The PDK used here is IHP SG13G2 with a modified .lib file: the timing, capacitance and power values were changed, while the .lef, .gds and wire RC files are unchanged. All results below are for the modified .lib, and differ from what the original PDK gives.

`config.mk`:
```
export PLATFORM = ihp-sg13g2
export DESIGN_NAME = mips_multi_controller
export DESIGN_NICKNAME = d
export VERILOG_FILES = /design/src/rtl/mips_multi_controller.sv
export SDC_FILE = /design/constraint.sdc
export NUM_CORES = 1
export LEC_CHECK = 0
export BUFFER_PORTS_ARGS = -buffer_cell sg13g2_buf_2
export CAP_MARGIN = 10
export CELL_PAD_IN_SITES_DETAIL_PLACEMENT = 2
export CELL_PAD_IN_SITES_GLOBAL_PLACEMENT = 2
export CORE_MARGIN = 20
export CORE_UTILIZATION = 25
export CTS_CLUSTER_DIAMETER = 50
export CTS_CLUSTER_SIZE = 7
export DETAILED_ROUTE_END_ITERATION = 16
export LIB_FILES = /design/modified/sg13g2_stdcell_typ_1p20V_25C.lib
export PLACE_DENSITY = 0.81
export SYNTH_ARGS = -nofsm -noshare
export SYNTH_HDL_FRONTEND = slang
export SYNTH_SLANG_ARGS = --single-unit
export TNS_END_PERCENT = 5
```
`constraint.sdc`:
```
create_clock -name clk -period 1.3 [get_ports clk]
set_input_delay 0.195 -clock clk [delete_from_list [all_inputs] [get_ports clk]]
set_output_delay 0.195 -clock clk [all_outputs]
set_load 0.02 [all_outputs]
```
`src/rtl/mips_multi_controller.sv`:
```
// ---------------------------------------------------------------------------
// mips_multi_controller
//
// Main control unit of the multicycle MIPS core. A Moore FSM steps the shared
// datapath (PC, unified memory, IR, register file, single ALU) through one
// instruction at a time. A combinational ALU decoder turns the R-type funct
// field into the 3-bit ALU operation code:
//   010 add, 110 sub, 000 and, 001 or, 111 slt.
//
// Ports
//   clk          rising-edge clock
//   reset        asynchronous, active-high reset (state -> FETCH)
//   op, funct    IR[31:26] and IR[5:0]; op must stay stable for the whole
//                instruction because the controller does not latch it
//   zero         ALU zero flag (branch condition)
//   pc_en        PC load enable = pc_write | (branch & zero)
//   i_or_d       memory address select (0 PC, 1 ALUOut)
//   mem_write    memory write enable
//   ir_write     IR load enable
//   reg_dst      write register select (0 rt, 1 rd)
//   mem_to_reg   write-back data select (0 ALUOut, 1 MDR)
//   reg_write    register file write enable
//   alu_src_a    ALU A select (0 PC, 1 reg A)
//   alu_src_b    ALU B select (00 B, 01 4, 10 imm, 11 imm<<2)
//   pc_src       next-PC select (00 ALU, 01 ALUOut, 10 jump target)
//   alu_control  ALU operation code
//   illegal_op   one-cycle pulse on unsupported op (DECODE) or funct (EXECUTE)
//   state        current FSM state (debug)
// ---------------------------------------------------------------------------
module mips_multi_controller (
    input  logic       clk,
    input  logic       reset,
    input  logic [5:0] op,
    input  logic [5:0] funct,
    input  logic       zero,
    output logic       pc_en,
    output logic       i_or_d,
    output logic       mem_write,
    output logic       ir_write,
    output logic       reg_dst,
    output logic       mem_to_reg,
    output logic       reg_write,
    output logic       alu_src_a,
    output logic [1:0] alu_src_b,
    output logic [1:0] pc_src,
    output logic [2:0] alu_control,
    output logic       illegal_op,
    output logic [3:0] state
);

    localparam logic [5:0] OP_RTYPE = 6'b000000;
    localparam logic [5:0] OP_LW    = 6'b100011;
    localparam logic [5:0] OP_SW    = 6'b101011;
    localparam logic [5:0] OP_BEQ   = 6'b000100;
    localparam logic [5:0] OP_ADDI  = 6'b001000;
    localparam logic [5:0] OP_J     = 6'b000010;

    localparam logic [3:0] S_FETCH   = 4'd0;
    localparam logic [3:0] S_DECODE  = 4'd1;
    localparam logic [3:0] S_MEMADR  = 4'd2;
    localparam logic [3:0] S_MEMRD   = 4'd3;
    localparam logic [3:0] S_MEMWB   = 4'd4;
    localparam logic [3:0] S_MEMWR   = 4'd5;
    localparam logic [3:0] S_EXECUTE = 4'd6;
    localparam logic [3:0] S_ALUWB   = 4'd7;
    localparam logic [3:0] S_BRANCH  = 4'd8;
    localparam logic [3:0] S_ADDIEX  = 4'd9;
    localparam logic [3:0] S_ADDIWB  = 4'd10;
    localparam logic [3:0] S_JUMP    = 4'd11;

    localparam logic [2:0] ALU_ADD = 3'b010;
    localparam logic [2:0] ALU_SUB = 3'b110;
    localparam logic [2:0] ALU_AND = 3'b000;
    localparam logic [2:0] ALU_OR  = 3'b001;
    localparam logic [2:0] ALU_SLT = 3'b111;

    logic [3:0] state_reg;
    logic [3:0] state_next;

    // Ungated decode; the enables below are masked with reset so nothing can
    // write while reset is held, whatever the state register is doing.
    logic pc_write_raw;
    logic branch_raw;
    logic mem_write_raw;
    logic ir_write_raw;
    logic reg_write_raw;
    logic illegal_raw;

    always_ff @(posedge clk or posedge reset) begin
        if (reset) begin
            state_reg <= S_FETCH;
        end else begin
            state_reg <= state_next;
        end
    end

    always_comb begin
        state_next    = S_FETCH;
        pc_write_raw  = 1'b0;
        branch_raw    = 1'b0;
        mem_write_raw = 1'b0;
        ir_write_raw  = 1'b0;
        reg_write_raw = 1'b0;
        illegal_raw   = 1'b0;
        i_or_d        = 1'b0;
        reg_dst       = 1'b0;
        mem_to_reg    = 1'b0;
        alu_src_a     = 1'b0;
        alu_src_b     = 2'b00;
        pc_src        = 2'b00;
        alu_control   = ALU_ADD;

        case (state_reg)
            S_DECODE: begin
                // Speculatively compute the branch target into ALUOut.
                alu_src_b = 2'b11;
                case (op)
                    OP_LW, OP_SW: state_next = S_MEMADR;
                    OP_RTYPE:     state_next = S_EXECUTE;
                    OP_BEQ:       state_next = S_BRANCH;
                    OP_ADDI:      state_next = S_ADDIEX;
                    OP_J:         state_next = S_JUMP;
                    default: begin
                        state_next  = S_FETCH;
                        illegal_raw = 1'b1;
                    end
                endcase
            end
            S_MEMADR: begin
                alu_src_a  = 1'b1;
                alu_src_b  = 2'b10;
                state_next = (op == OP_LW) ? S_MEMRD : S_MEMWR;
            end
            S_MEMRD: begin
                i_or_d     = 1'b1;
                state_next = S_MEMWB;
            end
            S_MEMWB: begin
                mem_to_reg    = 1'b1;
                reg_write_raw = 1'b1;
            end
            S_MEMWR: begin
                i_or_d        = 1'b1;
                mem_write_raw = 1'b1;
            end
            S_EXECUTE: begin
                alu_src_a  = 1'b1;
                state_next = S_ALUWB;
                case (funct)
                    6'b100000: alu_control = ALU_ADD;
                    6'b100010: alu_control = ALU_SUB;
                    6'b100100: alu_control = ALU_AND;
                    6'b100101: alu_control = ALU_OR;
                    6'b101010: alu_control = ALU_SLT;
                    default: begin
                        // Unknown funct still completes as an add.
                        alu_control = ALU_ADD;
                        illegal_raw = 1'b1;
                    end
                endcase
            end
            S_ALUWB: begin
                reg_dst       = 1'b1;
                reg_write_raw = 1'b1;
            end
            S_BRANCH: begin
                alu_src_a   = 1'b1;
                alu_control = ALU_SUB;
                pc_src      = 2'b01;
                branch_raw  = 1'b1;
            end
            S_ADDIEX: begin
                alu_src_a  = 1'b1;
                alu_src_b  = 2'b10;
                state_next = S_ADDIWB;
            end
            S_ADDIWB: begin
                reg_write_raw = 1'b1;
            end
            S_JUMP: begin
                pc_src       = 2'b10;
                pc_write_raw = 1'b1;
            end
            default: begin
                // FETCH, and the unused encodings 12-15 which behave as FETCH.
                alu_src_b    = 2'b01;
                ir_write_raw = 1'b1;
                pc_write_raw = 1'b1;
                state_next   = S_DECODE;
            end
        endcase
    end

    assign pc_en      = (pc_write_raw | (branch_raw & zero)) & ~reset;
    assign mem_write  = mem_write_raw & ~reset;
    assign ir_write   = ir_write_raw  & ~reset;
    assign reg_write  = reg_write_raw & ~reset;
    assign illegal_op = illegal_raw   & ~reset;
    assign state      = state_reg;

endmodule

```
`ihp-sg13g2_excerpts/config.mk`:
```
# Excerpt of ihp-sg13g2/config.mk
# The design's config.mk overrides what is set with ?=.
export DONT_USE_CELLS += \
sg13g2_lgcp_1 \
sg13g2_sighold \
sg13g2_slgcp_1 \
sg13g2_dfrbp_2
export IO_PLACER_V ?= Metal2
export IO_PLACER_H ?= Metal3
export MIN_ROUTING_LAYER    ?= Metal2
export MAX_ROUTING_LAYER    ?= Metal5
```
`ihp-sg13g2_excerpts/tech.lef`:
```
# Excerpt of ihp-sg13g2/lef/sg13g2_tech.lef
LAYER Metal1
  TYPE ROUTING ;
  DIRECTION HORIZONTAL ;
  PITCH 0.42 ;
  WIDTH 0.16 ;
END Metal1
LAYER Metal2
  TYPE ROUTING ;
  DIRECTION VERTICAL ;
  PITCH 0.48 ;
  WIDTH 0.20 ;
END Metal2
LAYER Metal3
  TYPE ROUTING ;
  DIRECTION HORIZONTAL ;
  PITCH 0.42 ;
  WIDTH 0.20 ;
END Metal3
LAYER Metal4
  TYPE ROUTING ;
  DIRECTION VERTICAL ;
  PITCH 0.48 ;
  WIDTH 0.20 ;
END Metal4
LAYER Metal5
  TYPE ROUTING ;
  DIRECTION HORIZONTAL ;
  PITCH 0.42 ;
  WIDTH 0.20 ;
END Metal5
# Excerpt of ihp-sg13g2/lef/sg13g2_stdcell.lef
SITE CoreSite
  CLASS CORE ;
  SIZE 0.48 BY 3.78 ;
END CoreSite
```
`ihp-sg13g2_excerpts/setRC.tcl`:
```
# Excerpt of ihp-sg13g2/setRC.tcl
# Resistance in kohm and capacitance in pF, per um of wire. Final timing uses extracted values instead.
set_layer_rc -layer Metal2 -resistance 2.53519E-03 -capacitance 1.69121E-04
set_layer_rc -layer Metal3 -resistance 1.54329E-03 -capacitance 1.82832E-04
set_layer_rc -layer Metal4 -resistance 6.31424E-04 -capacitance 1.66454E-04
set_layer_rc -layer Metal5 -resistance 6.84051E-04 -capacitance 8.57431E-05
set_wire_rc -signal -resistance 2.07259E-03 -capacitance 1.73072E-04
set_wire_rc -clock -resistance 2.48603E-03 -capacitance 1.44812E-04
```
`ihp-sg13g2_excerpts/modified/cells.lib`:
```
/* Modified .lib (not the original IHP SG13G2 values) */
/* Excerpt of the modified library that the flow read. It holds, for a selection of cell families,
   the type with the most total area after synthesis of run 1. It also covers part of the worst
   setup path after layout of run 1. Delay tables are given for some arcs of that path, cut to the
   rows and columns near its slews and loads. Further tables are examples, with their first few
   index points only. Everything else is left out. */
/* /design/modified/sg13g2_stdcell_typ_1p20V_25C.lib (modified) */
library (sg13g2_stdcell_typ_1p20V_25C) {
  delay_model : table_lookup;
  capacitive_load_unit (1,pf);
  leakage_power_unit : "1pW";
  time_unit : "1ns";
  voltage_unit : "1V";
  nom_voltage : 1.2;
  power_lut_template (POWER_7x7ds1) {
    variable_1 : input_transition_time;
    variable_2 : total_output_net_capacitance;
  }
  lu_table_template (TIMING_DELAY_7x7ds1) {
    variable_1 : input_net_transition;
    variable_2 : total_output_net_capacitance;
  }
  power_lut_template (passive_POWER_7x1ds1) {
    variable_1 : input_transition_time;
  }
  cell (sg13g2_a21oi_1) {
    area : 9.072;
    cell_leakage_power : 225.52;
    pin (Y) {
      direction : "output";
      function : "!((A1*A2)+B1)";
      timing () {
        related_pin : "A2";
        timing_sense : negative_unate;
        timing_type : combinational;
        cell_fall (TIMING_DELAY_7x7ds1) {
          index_1 ("0.0186, 0.0966");
          index_2 ("0.001, 0.0234, 0.039");
          values ( \
            "0.0585934, 0.185246, 0.271019", \
            "0.0971838, 0.235281, 0.321766" \
          );
        }
      }
    }
    pin (A1) {
      direction : "input";
      capacitance : 0.00379754;
    }
    pin (A2) {
      direction : "input";
      capacitance : 0.00384236;
    }
    pin (B1) {
      direction : "input";
      capacitance : 0.00362665;
    }
  }
  cell (sg13g2_and2_1) {
    area : 9.072;
    cell_leakage_power : 183.021;
    pin (X) {
      direction : "output";
      function : "(A*B)";
      timing () {
        related_pin : "A";
        timing_sense : positive_unate;
        timing_type : combinational;
        cell_rise (TIMING_DELAY_7x7ds1) {
          index_1 ("0.0186, 0.0966");
          index_2 ("0.001, 0.0234, 0.039");
          values ( \
            "0.106739, 0.217482, 0.287844", \
            "0.158564, 0.270874, 0.341114" \
          );
        }
      }
    }
    pin (A) {
      direction : "input";
      capacitance : 0.00340703;
    }
    pin (B) {
      direction : "input";
      capacitance : 0.0033984;
    }
  }
  cell (sg13g2_buf_1) {
    area : 7.2576;
    pin (X) {
      direction : "output";
      function : "A";
      timing () {
        related_pin : "A";
        timing_sense : positive_unate;
        timing_type : combinational;
        cell_rise (TIMING_DELAY_7x7ds1) {
          index_1 ("0.0186, 0.0966, 0.174");
          index_2 ("0.001, 0.0234, 0.039");
          values ( \
            "0.0501979, 0.116468, 0.16048", \
            "0.083804, 0.15072, 0.194804", \
            "0.104826, 0.172487, 0.216486" \
          );
        }
      }
    }
    pin (A) {
      direction : "input";
      capacitance : 0.00258026;
    }
  }
  cell (sg13g2_buf_8) {
    area : 23.5872;
    cell_leakage_power : 1163.72;
    pin (X) {
      direction : "output";
      function : "A";
    }
    pin (A) {
      direction : "input";
      capacitance : 0.00976499;
    }
  }
  cell (sg13g2_dfrbpq_1) {
    area : 48.9888;
    cell_leakage_power : 750.459;
    pin (Q) {
      direction : "output";
      function : "IQ";
    }
    pin (CLK) {
      direction : "input";
      capacitance : 0.00304665;
      internal_power () {
        rise_power (passive_POWER_7x1ds1) {
          index_1 ("0.0186, 0.0966, 0.174");
          values ( \
            "0.0132562, 0.0127926, 0.0128243" \
          );
        }
      }
    }
    pin (D) {
      direction : "input";
      capacitance : 0.00156158;
    }
    pin (RESET_B) {
      direction : "input";
      capacitance : 0.00559533;
    }
    ff (IQ,IQN) {
      clear : "RESET_B'";
      clocked_on : "CLK";
      next_state : "D";
    }
  }
  cell (sg13g2_dfrbpq_2) {
    area : 50.8032;
    pin (Q) {
      direction : "output";
      function : "IQ";
      timing () {
        related_pin : "CLK";
        timing_sense : non_unate;
        timing_type : rising_edge;
        cell_rise (TIMING_DELAY_7x7ds1) {
          index_1 ("0.0186, 0.0966");
          index_2 ("0.001, 0.0468, 0.078");
          values ( \
            "0.20265, 0.289486, 0.342193", \
            "0.248084, 0.33491, 0.387576" \
          );
        }
      }
    }
    pin (CLK) {
      direction : "input";
      capacitance : 0.00305697;
    }
    pin (D) {
      direction : "input";
      capacitance : 0.00156561;
    }
    pin (RESET_B) {
      direction : "input";
      capacitance : 0.00564379;
    }
    ff (IQ,IQN) {
      clear : "RESET_B'";
      clocked_on : "CLK";
      next_state : "D";
    }
  }
  cell (sg13g2_inv_1) {
    area : 5.4432;
    cell_leakage_power : 113.406;
    pin (Y) {
      direction : "output";
      function : "!(A)";
      timing () {
        related_pin : "A";
        timing_sense : negative_unate;
        timing_type : combinational;
        cell_rise (TIMING_DELAY_7x7ds1) {
          index_1 ("0.0186, 0.0966");
          index_2 ("0.001, 0.0234");
          values ( \
            "0.0259115, 0.10697", \
            "0.0501901, 0.160498" \
          );
        }
      }
    }
    pin (A) {
      direction : "input";
      capacitance : 0.00355564;
    }
  }
  cell (sg13g2_mux2_1) {
    area : 18.144;
    pin (X) {
      direction : "output";
      function : "(!S*A0)+(S*A1)";
      timing () {
        related_pin : "A1";
        timing_sense : positive_unate;
        timing_type : combinational;
        cell_rise (TIMING_DELAY_7x7ds1) {
          index_1 ("0.0186, 0.0966");
          index_2 ("0.001, 0.0234");
          values ( \
            "0.0769363, 0.153069", \
            "0.111155, 0.18899" \
          );
        }
      }
    }
    pin (A0) {
      direction : "input";
      capacitance : 0.00425424;
    }
    pin (A1) {
      direction : "input";
      capacitance : 0.00441345;
    }
    pin (S) {
      direction : "input";
      capacitance : 0.00772697;
    }
  }
  cell (sg13g2_mux2_2) {
    area : 19.9584;
    cell_leakage_power : 609.305;
    pin (X) {
      direction : "output";
      function : "(!S*A0)+(S*A1)";
    }
    pin (A0) {
      direction : "input";
      capacitance : 0.00424128;
    }
    pin (A1) {
      direction : "input";
      capacitance : 0.00439916;
    }
    pin (S) {
      direction : "input";
      capacitance : 0.00771454;
    }
  }
  cell (sg13g2_nand2b_1) {
    area : 9.072;
    cell_leakage_power : 177.493;
    pin (Y) {
      direction : "output";
      function : "!(!A_N*B)";
      timing () {
        related_pin : "A_N";
        timing_sense : positive_unate;
        timing_type : combinational;
        cell_rise (TIMING_DELAY_7x7ds1) {
          index_1 ("0.0186, 0.0966, 0.174");
          index_2 ("0.001, 0.0234");
          values ( \
            "0.0609452, 0.137549", \
            "0.0999661, 0.177237", \
            "0.124576, 0.202554" \
          );
        }
      }
      internal_power () {
        related_pin : "B";
        rise_power (POWER_7x7ds1) {
          index_1 ("0.0186, 0.0966");
          index_2 ("0.001, 0.0234");
          values ( \
            "0.0021593, 0.00232113", \
            "0.0020064, 0.00218172" \
          );
        }
      }
    }
    pin (A_N) {
      direction : "input";
      capacitance : 0.00221976;
    }
    pin (B) {
      direction : "input";
      capacitance : 0.00299512;
    }
  }
  cell (sg13g2_nor2_1) {
    area : 7.2576;
    cell_leakage_power : 159.213;
    pin (Y) {
      direction : "output";
      function : "!(A+B)";
      timing () {
        related_pin : "B";
        timing_sense : negative_unate;
        timing_type : combinational;
        cell_rise (TIMING_DELAY_7x7ds1) {
          index_1 ("0.0186, 0.0966");
          index_2 ("0.001, 0.0234");
          values ( \
            "0.0446591, 0.211534", \
            "0.0734811, 0.256017" \
          );
        }
      }
      internal_power () {
        related_pin : "B";
        rise_power (POWER_7x7ds1) {
          index_1 ("0.0186, 0.0966, 0.174");
          index_2 ("0.001, 0.0234");
          values ( \
            "0.0025335, 0.00300736", \
            "0.00243888, 0.00272008", \
            "0.00261365, 0.00269499" \
          );
        }
      }
    }
    pin (A) {
      direction : "input";
      capacitance : 0.00428736;
    }
    pin (B) {
      direction : "input";
      capacitance : 0.00411587;
    }
  }
  cell (sg13g2_o21ai_1) {
    area : 9.072;
    cell_leakage_power : 234.284;
    pin (Y) {
      direction : "output";
      function : "!((A1+A2)*B1)";
      timing () {
        related_pin : "A1";
        timing_sense : negative_unate;
        timing_type : combinational;
        cell_rise (TIMING_DELAY_7x7ds1) {
          index_1 ("0.0186, 0.0966, 0.174");
          index_2 ("0.001, 0.0234, 0.039");
          values ( \
            "0.0621626, 0.207973, 0.307815", \
            "0.0886739, 0.23811, 0.338215", \
            "0.105912, 0.263901, 0.364373" \
          );
        }
      }
    }
    pin (A1) {
      direction : "input";
      capacitance : 0.00407958;
    }
    pin (A2) {
      direction : "input";
      capacitance : 0.00404213;
    }
    pin (B1) {
      direction : "input";
      capacitance : 0.00388365;
    }
  }
  cell (sg13g2_or2_1) {
    area : 9.072;
    cell_leakage_power : 111.448;
    pin (X) {
      direction : "output";
      function : "(A+B)";
      timing () {
        related_pin : "A";
        timing_sense : positive_unate;
        timing_type : combinational;
        cell_rise (TIMING_DELAY_7x7ds1) {
          index_1 ("0.0186, 0.0966, 0.174");
          index_2 ("0.001, 0.0234, 0.039");
          values ( \
            "0.0839864, 0.182288, 0.247003", \
            "0.13936, 0.238442, 0.303236", \
            "0.175071, 0.275447, 0.34018" \
          );
        }
      }
    }
    pin (A) {
      direction : "input";
      capacitance : 0.00288844;
    }
    pin (B) {
      direction : "input";
      capacitance : 0.00268763;
    }
  }
  cell (sg13g2_xor2_1) {
    area : 14.5152;
    cell_leakage_power : 227.325;
    pin (X) {
      direction : "output";
      function : "(A^B)";
      timing () {
        related_pin : "A";
        timing_sense : non_unate;
        timing_type : combinational;
        cell_rise (TIMING_DELAY_7x7ds1) {
          index_1 ("0.0186, 0.0966");
          index_2 ("0.001, 0.0234, 0.039");
          values ( \
            "0.0710587, 0.230707, 0.34005", \
            "0.105681, 0.270758, 0.380457" \
          );
        }
      }
    }
    pin (A) {
      direction : "input";
      capacitance : 0.00781357;
    }
    pin (B) {
      direction : "input";
      capacitance : 0.00698443;
    }
  }
}
```
Results with the modified .lib:
# The excerpt's cells in the synthesized netlist of run 1

Instances and area:

| cell type                     | number | area (µm²) |
|---|---|---|
| dfrbpq_1                      | 4      | 196.0 |
| nor2_1                        | 13     | 94.3 |
| nand2b_1                      | 7      | 63.5 |
| a21oi_1                       | 6      | 54.4 |
| buf_8                         | 2      | 47.2 |
| o21ai_1                       | 5      | 45.4 |
| xor2_1                        | 2      | 29.0 |
| and2_1                        | 3      | 27.2 |
| or2_1                         | 3      | 27.2 |
| inv_1                         | 4      | 21.8 |
| mux2_2                        | 1      | 20.0 |
| mux2_1                        | 1      | 18.1 |
| buf_1                         | 1      | 7.3 |
| types not in the excerpt (18) | 39     | 413.6 |
| all cells                     | 91     | 1064.9 |

# Cell delays on the worst setup path of the routed design of run 1

Extracted parasitics: loads include the wires, and delays are computed at the effective capacitance, not at the whole load.

Path type: register to output
Launch clock arrival: 0.1535 ns

Arc by arc:

| cell type | pins     | edge in and out | input wire delay (ns) | slew at the input (ns) | fanout | output load (pF) | cell delay (ns) | output arrival (ns) |
|---|---|---|---|---|---|---|---|---|
| dfrbpq_2  | CLK -> Q | rise -> rise    | 0.0000                | 0.0383                 | 2      | 0.0128           | 0.2364          | 0.3899 |
| nor2b_2   | B_N -> Y | rise -> rise    | 0.0002                | 0.0479                 | 4      | 0.0235           | 0.2006          | 0.5907 |
| buf_1     | A -> X   | rise -> rise    | 0.0003                | 0.1503                 | 1      | 0.0077           | 0.1184          | 0.7094 |
| mux2_1    | A1 -> X  | rise -> rise    | 0.0001                | 0.0444                 | 1      | 0.0055           | 0.1038          | 0.8132 |
| a21oi_1   | A2 -> Y  | rise -> fall    | 0.0000                | 0.0424                 | 1      | 0.0060           | 0.0996          | 0.9129 |
| nor2_1    | B -> Y   | fall -> rise    | 0.0000                | 0.0803                 | 1      | 0.0062           | 0.1088          | 1.0217 |
| buf_2     | A -> X   | rise -> rise    | 0.0001                | 0.0965                 | 1      | 0.0225           | 0.1280          | 1.1498 |

Data arrival time: 1.1501 ns
Data required time: 1.1050 ns
Slack: -0.0451 ns

Results with the modified .lib:
==> metrics.md, run 1 <==
| Metric | Value |
|---|---|
| Status | `finished with violations` |
| Failing checks | `setup timing` |
| Area after DPL | `1390 sq um` |
| Fraction of layout cells with a size suffix above 1 | `between 40% and 50%` |
| RSZ-0062 raised after global routing | `yes` |
| WHS | `between 0.3 and 0.4 ns` |
| CP Data Arrival Time | `1.15 ns` |
| Largest family of logic cells by synthesized area | `simple AND/OR/NAND/NOR gates` |
| Worst-path clk slew | `0.04 ns` |
| Cts bufs inserted | `3` |
| Clk_skew | `0.00317 ns` |
| Final setup viols | `5` |
| Yosys top cell area share | `a little under a fifth` |
| Wirelength, routed | `4.28 mm` |
| H-tree depth | `1` |
| N_taps | `0` |
| Sink Count | `4` |
| Final non-filler cell total | `143` |
| # fillers | `307` |
| Final HPWL DP | `3.17 mm` |
| Leading area contributor after synthesis | `dfrbpq_1` |
| Worst-Margin Slew | `0.254 ns` |
| Syn_nets | `approximately 110` |
| Area share of and/or/nand/nor cells after synthesis | `48.0%` |
| Synth warn | `1` |
| Hold Path Origin | `op[4]` |
| Final Power | `slightly below 0.9 mW` |
| Core area | `3920 sq um` |
| Fin Setup TNS | `-0.146 ns` |
| Clk Latency, worst-skew pair | `0.16 ns` |
| Hold-fix buffers, CTS | `0` |
| Worst slack at placement | `-0.0281 ns` |
| Mapped Area | `1070 sq um` |
| # IOs | `35` |
| DRT antenna net count | `0` |
| Final Util | `39.2%` |
| Top post-synthesis cells by area | `dfrbpq_1 (18%), nor2_1 (8.9%), nand2b_1 (6.0%)` |
| Critical path type | `reg2out` |
| DR vias/cell | `5.83` |
| Die Span X | `105 um` |
| Final period utilization | `103%` |
| GRT Total Usage | `approximately 5.1%` |
| Post-synthesis mux area share | `3.58%` |
| Pin count of the biggest net entering global routing | `9` |
| GR Overflow Total | `0` |
| Commonest cells after routing, fill and taps aside | `buf_2 (43), buf_1 (14), nor2_1 (10), a21oi_1 (6)` |
| Post-synthesis compound-gate area fraction | `15.0%` |
| Cells after DPL | `between 100 and 150` |
| Post-synthesis cell type count | `31` |
| Gate Count Post-Synth | `91` |
| Root buffer cell | `buf_2` |
| Max-cap violations | `0` |
| Vias in the first global route | `892` |
| First-pass GRT wire length | `6.13 mm` |
| Initial core utilization | `~27%` |
| Slew HR | `roughly 90%` |
| FMAX | `about 740 MHz` |
| Final Net Count | `160` |
| Main flop type after synthesis | `dfrbpq_1` |
| Seq/Total Area, Yosys | `18.4%` |
| Num rows | `16` |
| TritonCTS clock tree | `built` |
| Leak pwr | `204 nW` |
| First drt pass iteration count | `4` |
| CP endpoint kind | `primary output` |
| Ant diodes | `0` |
| Most common cell after layout, fill and taps aside | `buf_2` |
| Fin. max-slew vios | `0` |
| Critical Path Start | `state[2]` |
| Worst EP required | `1.11 ns` |
| Area grow syn2layout | `44.1%` |
| Worst R2R Start | `state[0]` |
| Antenna violations before repair | `0` |
| Worst VDD drop | `2.36 mV` |
| DIE HEIGHT | `approximately 110 um` |
| Count of state elements after synthesis | `4` |
| Fin. Hold Viols | `0` |
| Max reg flops | `4` |
| Fin crit period | `1.35 ns` |
| Initial DRC Count | `34` |
| Final Cell Area | `1530 sq um` |
| HP Class | `in2reg` |
| DRC violation count after routing | `0` |
| Via count | `834` |
| DIE AREA | `11,100 sq um` |
| WL per Instance | `~30 um` |
| Pwr dens | `between 500 and 600 nW/um^2` |
| Startpoint Class | `register` |
| XOR/XNOR share of the synthesized area | `4.09%` |
| GP Congestion | `0.496` |
| Final Worst Setup Slack | `-0.0451 ns` |
| Longest Clk Path Bufs | `2` |
| IO Port Bufs | `34` |
| Critical path fanouts, max | `4` |
| Max-fanout violation count | `0` |
| Syn_area_per_cell | `between 10 and 15 sq um` |
==> what timing repair did <==
item                                    4_1_cts  5_1_grt
pin swaps                                     2        3
gates resized for setup                       9        9
endpoints found under the setup margin        9       11
endpoints found under the hold margin         0        0
setup buffers                                 4        4
==> critical path: stages (launching register included) <==
cell      delay, ns
dfrbpq_2       0.24
nor2b_2        0.20
buf_1          0.12
mux2_1         0.10
a21oi_1        0.10
nor2_1         0.11
buf_2          0.13
==> where the power goes <==
part	switching [mW]	internal, mW
sequential	0.0335	0.251
combinational	0.305	0.203
clock	0.0469	0.0377
==> final cells by class <==
class	instances	area (sq um)	share of cell area [%]
clock buffer	3	27.2	1.77
timing repair buffer	55	479	31.2
inverter	5	29.0	1.89
sequential	4	203	13.2
multi-input combinational	76	797	51.9
==> worst paths after layout <==
path,endpoint,slack (ns),cells past startpoint
worst max-delay path,reg_write,-0.05,6
worst min-delay path,state[1],0.39,4
max in group asynchronous,state[2],0.70,3
min in group asynchronous,state[1],0.57,3
worst min register to register,state[1],0.61,4
worst max register to register,state[2],0.06,5
==> synthesized netlist by cell type (2+ instances only) <==
cell type / count
a21oi_1: 6
a22oi_1: 3
and2_1: 3
buf_2: 2
buf_8: 2
dfrbpq_1: 4
inv_1: 4
nand2_1: 5
nand2b_1: 7
nand3_1: 3
nand4_1: 3
nor2_1: 13
nor2b_1: 4
nor3_1: 5
nor4_1: 4
o21ai_1: 5
or2_1: 3
xor2_1: 2
==> layer usage <==
metal / track usage (%) / routed length (um)
Metal5: 0 / 0
Metal4: 0 / 75
Metal3: 7.47 / 1820
Metal2: 13.7 / 2380
==> logic make-up after synthesis <==
logic type	Yosys count
AND/OR/NAND/NOR	55
AO/OA/AOI/OAI	16
buffers and inverters	11
flip-flops	4
XOR/XNOR	3
multiplexers	2
Note: power is estimated with default switching activity, not from simulation.
==> run 2, diff against run 1 <==
- ABC_AREA: default -> 1
- CORE_UTILIZATION: 25 -> 22
- PLACE_DENSITY: 0.81 -> 0.8
Results with the modified .lib:
==> metrics.md, run 2 <==
| Metric | Value |
|---|---|
| Fin Setup TNS | `-0.462 ns (was -0.146 ns)` |
| First drt pass iteration count | `4 (unchanged)` |
| Fin. max-slew vios | `0 (unchanged)` |
| Area grow syn2layout | `55.3% (was 44.1%)` |
| DIE HEIGHT | `105 um (about the same)` |
| GR Overflow Total | `0 (unchanged)` |
| Critical path type | `reg2out (unchanged)` |
| Worst-path clk slew | `0.04 ns (about the same)` |
| Clk_skew | `0.00355 ns (was 0.00317 ns)` |
| FMAX | `719 MHz (was 743 MHz)` |
| Worst-path cell chain | `buf_2 -> nor2b_2 -> nand2_2 -> nor2_2 -> buf_2 -> nand2b_1 -> o21ai_1 -> buf_2 (was nor2b_2 -> buf_1 -> mux2_1 -> a21oi_1 -> nor2_1 -> buf_2)` |
| Count of state elements after synthesis | `4 (unchanged)` |
| Syn_area_per_cell | `9.92 sq um (was 11.7 sq um)` |
| H-tree depth | `1 (unchanged)` |
| Pin count of the biggest net entering global routing | `9 (unchanged)` |
| Synth cell count leaders | `inv_1 (19), nand3_1 (14), nor2_1 (14), o21ai_1 (10), nand2_1 (8) (was nor2_1 (13), nand2b_1 (7), a21oi_1 (6))` |
| Final non-filler cell total | `151 (was 143)` |
| Max-fanout violation count | `0 (unchanged)` |
| Worst-Margin Slew | `0.289 ns (was 0.254 ns)` |
| Fin crit period | `1.39 ns (was 1.35 ns)` |
| Pwr dens | `603 nW/um^2 (was 572 nW/um^2)` |
| Max-cap violations | `0 (unchanged)` |
| Worst slack at placement | `-0.0314 ns (was -0.0281 ns)` |
| Fraction of layout cells with a size suffix above 1 | `39.1% (was 45.5%)` |
| Wirelength, routed | `3.55 mm (was 4.28 mm)` |
| WHS | `0.332 ns (was 0.392 ns)` |
| Final Util | `36.9% (was 39.2%)` |
| Status | `finished with violations (unchanged)` |
| Initial DRC Count | `23 (was 34)` |
| Mapped Area | `933 sq um (was 1070 sq um)` |
| Most common cell after layout, fill and taps aside | `buf_2 (unchanged)` |
| Final Power | `0.873 mW (was 0.877 mW)` |
| Busiest grt layer | `Metal2 (unchanged)` |
| DRC violation count after routing | `0 (unchanged)` |
| Power share of the clock group | `9.0% (was 9.7%)` |
| HP Class | `in2reg (unchanged)` |
| RSZ-0062 raised after global routing | `yes (unchanged)` |
| Num rows | `16 (unchanged)` |
| Core area | `3920 sq um (unchanged)` |
| Ant diodes | `0 (unchanged)` |
| Gate Count Post-Synth | `94 (was 91)` |
| GRT Total Usage | `4.53% (was 5.07%)` |
| Worst EP required | `1.11 ns (about the same)` |
| Slew HR | `88.5% (was 89.9%)` |
| TritonCTS clock tree | `built (unchanged)` |
| CP max-delay cell | `dfrbpq_2 (unchanged)` |
| Max reg flops | `4 (unchanged)` |
| Top post-synthesis cells by area | `dfrbpq_1 (21%), nand3_1 (14%), inv_1 (11%) (was dfrbpq_1 (18%), nor2_1 (8.9%), nand2b_1 (6.0%))` |
| DIE AREA | `11,000 sq um (was 11,100 sq um)` |
| Critical path fanouts, max | `5 (was 4)` |
| Via count | `764 (was 834)` |
| Sequential share of power | `32.8% (was 32.4%)` |
| Crit path max-delay family | `simple AND/OR/NAND/NOR gates (unchanged)` |
| Crit path top cell by count | `buf_2` |
| P_sw | `0.386 mW (about the same)` |
| Seq/Total Area, Yosys | `21.0% (was 18.4%)` |
| Comb pwr share | `58.2% (was 57.9%)` |
| Metal4 usage | `0% (unchanged)` |
| Worst VDD drop | `14.0 mV (was 2.36 mV)` |
| Final HPWL DP | `3.05 mm (was 3.17 mm)` |
| GP Congestion | `0.531 (was 0.496)` |
| WL per Instance | `23.5 um (was 29.9 um)` |
| Cts bufs inserted | `3 (unchanged)` |
| DR vias/cell | `5.06 (was 5.83)` |
| # IOs | `35 (unchanged)` |
| Area after DPL | `1360 sq um (was 1390 sq um)` |
| Leading area contributor after synthesis | `dfrbpq_1 (unchanged)` |
| Root buffer cell | `buf_2 (unchanged)` |
| Longest Clk Path Bufs | `2 (unchanged)` |
| Metal3 Track Usage GR | `5.88% (was 7.47%)` |
| Final Net Count | `167 (was 160)` |
| Grt Metal2 use | `13.3% (was 13.7%)` |
| Synth warn | `1 (unchanged)` |
| Sink Count | `4 (unchanged)` |
| WP buf/inv | `3 (was 2)` |
| Clk Latency, worst-skew pair | `0.14 ns (was 0.16 ns)` |
| Antenna violations before repair | `0 (unchanged)` |
| Vias in the first global route | `813 (was 892)` |
| IO Port Bufs | `34 (unchanged)` |
| Crit-path max cell delay | `0.25 ns (was 0.24 ns)` |
| Final Worst Setup Slack | `-0.0914 ns (was -0.0451 ns)` |
| Leak pwr | `210 nW (was 204 nW)` |
| Die Span X | `105 um (about the same)` |
| Failing checks | `setup timing (unchanged)` |
| First-pass GRT wire length | `5.50 mm (was 6.13 mm)` |
| CP endpoint kind | `primary output (unchanged)` |
| Final period utilization | `107% (was 103%)` |
| Most common cell in the netlist | `inv_1 (was nor2_1)` |
| DRT antenna net count | `0 (unchanged)` |
| Final Cell Area | `1450 sq um (was 1530 sq um)` |
| Final setup viols | `8 (was 5)` |
| Hold-fix buffers, CTS | `0 (unchanged)` |
| Switching part of the total | `44.2% (was 44.0%)` |
| CP Data Arrival Time | `1.20 ns (was 1.15 ns)` |
| Fin. Hold Viols | `0 (unchanged)` |
| Initial core utilization | `23.8% (was 27.2%)` |
| Cells after DPL | `143 (was 132)` |
| Post-synthesis cell type count | `18 (was 31)` |
| Commonest cells after routing, fill and taps aside | `buf_2 (40), buf_1 (17), inv_1 (15), nand3_1 (14) (was buf_2 (43), buf_1 (14), nor2_1 (10), a21oi_1 (6))` |
| Pint | `0.487 mW (was 0.491 mW)` |
| N_taps | `0 (unchanged)` |
| Syn_nets | `109 (was 106)` |
| Yosys top cell area share | `21.0% (was 18.4%)` |
| Main flop type after synthesis | `dfrbpq_1 (unchanged)` |
| Startpoint Class | `register (unchanged)` |
[run 2: power by group through the flow]
| stage | Sequential [mW] | Combinational [mW] | Clock (mW) |
|---|---|---|---|
| after floorplan | 0.299 | 0.264 | 0 |
| final | 0.286 | 0.508 | 0.0786 |
| after global placement | 0.287 | 0.464 | 0 |
| after detailed placement | 0.290 | 0.472 | 0 |
| after CTS | 0.282 | 0.517 | 0.0804 |
| after global routing | 0.289 | 0.566 | 0.0851 |
[run 2: final cells by class]
cell class / count / area [sq um]
Fill cell: 312 / 2470
Sequential cell: 4 / 203
Timing Repair Buffer: 53 / 452
Inverter: 21 / 129
Multi-Input combinational cell: 69 / 630
Clock buffer: 4 / 34.5
[run 2: final timing paths]
kind                               start             end  slack (ns)  cells after the start
worst min register to register  state[3]        state[3]        0.46                      2
worst max-delay path            state[0]  alu_control[0]       -0.09                      8
worst max register to register  state[0]        state[1]        0.18                      8
min in group asynchronous          reset        state[1]        0.56                      2
max in group asynchronous          reset        state[3]        0.71                      2
worst min-delay path               op[3]        state[2]        0.33                      3
[run 2: logic make-up after synthesis]
group / after synthesis / synth area share (%)
buffers and inverters: 21 / 13.0
AOI/OAI and AO/OA: 14 / 14.8
DFF: 4 / 21.0
and+or+nand+nor: 55 / 51.2
[run 2: routing by layer]
metal   vias up  routed length [um]
Metal3        2                1440
Metal5        -                   0
Metal4        0                   5
Metal1      421                   -
Metal2      341                2100
[run 2: timing repair]
item | CTS | global route
cloned | 0 | 0
gates resized for setup | 6 | 2
setup buffers | 4 | 0
setup endpoints to repair | 9 | 13
pin swaps | 1 | 0
endpoints found under the hold margin | 0 | 0
[run 2: tightest hold or removal path: cells and delay by family]
family / cells / cell delay (ns)
simple gates: 1 / 0.05
compound gates: 1 / 0.07
buf+inv: 1 / 0.08
==> run 3, diff against run 2 <==
- REMOVE_ABC_BUFFERS: default -> 1
Results with the modified .lib:
==> metrics.md, run 3 (same netlist as run 2, synthesis figures left out) <==
| Metric | Value |
|---|---|
| Hold depth | `3 (unchanged)` |
| Reg2reg setup slack | `-0.14 ns (was 0.18 ns)` |
| Crit-path max cell delay | `0.24 ns (was 0.25 ns)` |
| Longest Clk Path Bufs | `2 (unchanged)` |
| Area of the multi-input gates | `644 sq um (was 630 sq um)` |
| First-pass GRT wire length | `6.02 mm (was 5.50 mm)` |
| Pwr dens | `597 nW/um^2 (was 603 nW/um^2)` |
| Leak pwr | `205 nW (was 210 nW)` |
| Worst-path clk slew | `0.04 ns (about the same)` |
| Worst EP required | `1.11 ns (about the same)` |
| RR Endpoint | `state[1] (unchanged)` |
| Final Worst Setup Slack | `-0.141 ns (was -0.0914 ns)` |
| Max-fanout violation count | `0 (unchanged)` |
| Antenna violations before repair | `0 (unchanged)` |
| R2R depth | `12 (was 8)` |
| Critical path type | `reg2out (unchanged)` |
| H-tree depth | `1 (unchanged)` |
| Startpoint Class | `register (unchanged)` |
| Fin. Hold Viols | `0 (unchanged)` |
| Failing checks | `setup timing (unchanged)` |
| Slew HR | `89.5% (was 88.5%)` |
| Num rows | `16 (unchanged)` |
| # IOs | `35 (unchanged)` |
| GP Congestion | `0.521 (was 0.531)` |
| Sequential cell area | `203 sq um (unchanged)` |
| Comb pwr share | `62.1% (was 58.2%)` |
| Most common cell after layout, fill and taps aside | `buf_2 (unchanged)` |
| Final Net Count | `176 (was 167)` |
| Worst-Margin Slew | `0.262 ns (was 0.289 ns)` |
| Area grow syn2layout | `66.1% (was 55.3%)` |
| Core area | `3920 sq um (unchanged)` |
| FMAX | `694 MHz (was 719 MHz)` |
| Max-cap violations | `0 (unchanged)` |
| Fraction of layout cells with a size suffix above 1 | `43.4% (was 39.1%)` |
| Root buffer cell | `buf_2 (unchanged)` |
| DIE HEIGHT | `105 um (unchanged)` |
| DR vias/cell | `5.23 (was 5.06)` |
| Worst-path cell chain | `buf_2 -> nor2_2 -> inv_2 -> nand2_1 -> nand3_1 -> inv_1 -> nand2_1 -> inv_1 -> buf_2 (was buf_2 -> nor2b_2 -> nand2_2 -> nor2_2 -> buf_2 -> nand2b_1 -> o21ai_1 -> buf_2)` |
| # fillers | `315 (was 312)` |
| DRC violation count after routing | `0 (unchanged)` |
| Hold-fix buffers, CTS | `0 (unchanged)` |
| HP Class | `in2reg (unchanged)` |
| WL per Instance | `27.6 um (was 23.5 um)` |
| Initial core utilization | `23.8% (unchanged)` |
| Switching part of the total | `45.9% (was 44.2%)` |
| CP Data Arrival Time | `1.25 ns (was 1.20 ns)` |
| Pin count of the biggest net entering global routing | `6 (was 9)` |
| Fin Setup TNS | `-0.973 ns (was -0.462 ns)` |
| Hold Path Origin | `op[3] (unchanged)` |
| Sequential share of power | `30.0% (was 32.8%)` |
| IO Port Bufs | `34 (unchanged)` |
| Hold Path End | `state[2] (unchanged)` |
| Worst VDD drop | `9.74 mV (was 14.0 mV)` |
| Initial DRC Count | `28 (was 23)` |
| Final period utilization | `111% (was 107%)` |
| GR Overflow Total | `0 (unchanged)` |
| Fin crit period | `1.44 ns (was 1.39 ns)` |
| Power share of the clock group | `8.0% (was 9.0%)` |
| Worst R2R Start | `state[3] (was state[0])` |
| P_sw | `0.425 mW (was 0.386 mW)` |
| CP max-delay cell | `dfrbpq_2 (unchanged)` |
| DIE AREA | `11,000 sq um (unchanged)` |
| TritonCTS clock tree | `built (unchanged)` |
| DRT antenna net count | `0 (unchanged)` |
| Fin. max-slew vios | `0 (unchanged)` |
| GRT Total Usage | `5.12% (was 4.53%)` |
| Final setup viols | `10 (was 8)` |
| WHS | `0.329 ns (was 0.332 ns)` |
| Worst slack at placement | `-0.0360 ns (was -0.0314 ns)` |
| Commonest cells after routing, fill and taps aside | `buf_2 (46), buf_1 (18), inv_1 (16), nand3_1 (14), o21ai_1 (10) (was buf_2 (40), buf_1 (17), inv_1 (15), nand3_1 (14))` |
| Via count | `831 (was 764)` |
| Die Span X | `105 um (unchanged)` |
| First drt pass iteration count | `3 (was 4)` |
| Clk Latency, worst-skew pair | `0.15 ns (was 0.14 ns)` |
| Critical path fanouts, max | `4 (was 5)` |
| Pint | `0.500 mW (was 0.487 mW)` |
| Clk_skew | `0.00840 ns (was 0.00355 ns)` |
| Ant diodes | `0 (unchanged)` |
| RSZ-0062 raised after global routing | `yes (unchanged)` |
| Final HPWL DP | `3.19 mm (was 3.05 mm)` |
| Critical Path Start | `state[1] (was state[0])` |
| N_taps | `0 (unchanged)` |
| Sink Count | `4 (unchanged)` |
| Max reg flops | `4 (unchanged)` |
| Wirelength, routed | `4.38 mm (was 3.55 mm)` |
| Final Util | `39.5% (was 36.9%)` |
| Vias in the first global route | `873 (was 813)` |
| CP endpoint kind | `primary output (unchanged)` |
| Status | `finished with violations (unchanged)` |
| WP buf/inv | `5 (was 3)` |
| Crit path max-delay family | `buffers and inverters (was simple AND/OR/NAND/NOR gates)` |
| Cts bufs inserted | `3 (unchanged)` |
==> run 3: worst max-delay path by stage <==
stage | endpoint | slack, ns | depth (start not counted)
after floorplan | reg_write | -0.22 | 7
after global placement | ir_write | 0.00002 | 9
after detailed placement | pc_en | -0.04 | 9
after CTS | illegal_op | -0.09 | 8
after global routing | ir_write | -0.26 | 9
final | ir_write | -0.14 | 9
==> run 3: layout make-up <==
| type | instances | area share [%] |
|---|---|---|
| inverter | 21 | 8.43 |
| clock buffer | 3 | 1.76 |
| sequential | 4 | 13.1 |
| multi-input combinational | 69 | 41.6 |
| timing repair buffer | 62 | 35.1 |
==> run 3: repair_timing <==
item / 4_1_cts / 5_1_grt
endpoints found under the hold margin: 0 / 0
setup buffers: 8 / 3
pin swaps: 4 / 3
setup endpoints to repair: 12 / 13
resized for setup: 15 / 12
==> run 3: power by group through the flow <==
stage               registers, mW  clock network (mW)  logic, mW
floorplan                   0.293                   0      0.259
global placement            0.262                   0      0.487
detailed placement          0.264                   0      0.501
CTS                         0.267              0.0718      0.541
global route                0.279              0.0810      0.632
finish                      0.277              0.0736      0.574
==> run 3: worst register-to-register path, stage delays in order, from the launching register on <==
cell and delay (ns):
dfrbpq_2 0.28, inv_4 0.08, nand2_2 0.07, nor2_2 0.07
buf_1 0.08, buf_1 0.07, buf_2 0.07, buf_2 0.08
buf_2 0.07, buf_2 0.07, buf_2 0.08, a21oi_1 0.14
nand3_1 0.10
==> run 3: stage by stage <==
stage | total power, mW | area [sq um] | instances
global placement | 0.749 | 1370 | 145
CTS | 0.880 | 1490 | 156
global route | 0.992 | 1550 | 159
finish | 0.925 | 1550 | 159
detailed placement | 0.765 | 1370 | 145
floorplan | 0.552 | 933 | 94
==> run 3: routing by layer <==
layer   vias up  wire (um)  global-route usage [%]
Metal5        -          0                       0
Metal1      434          -                       -
Metal3        2       1610                    6.14
Metal2      395       2750                    15.7
Metal4        0         18                       0
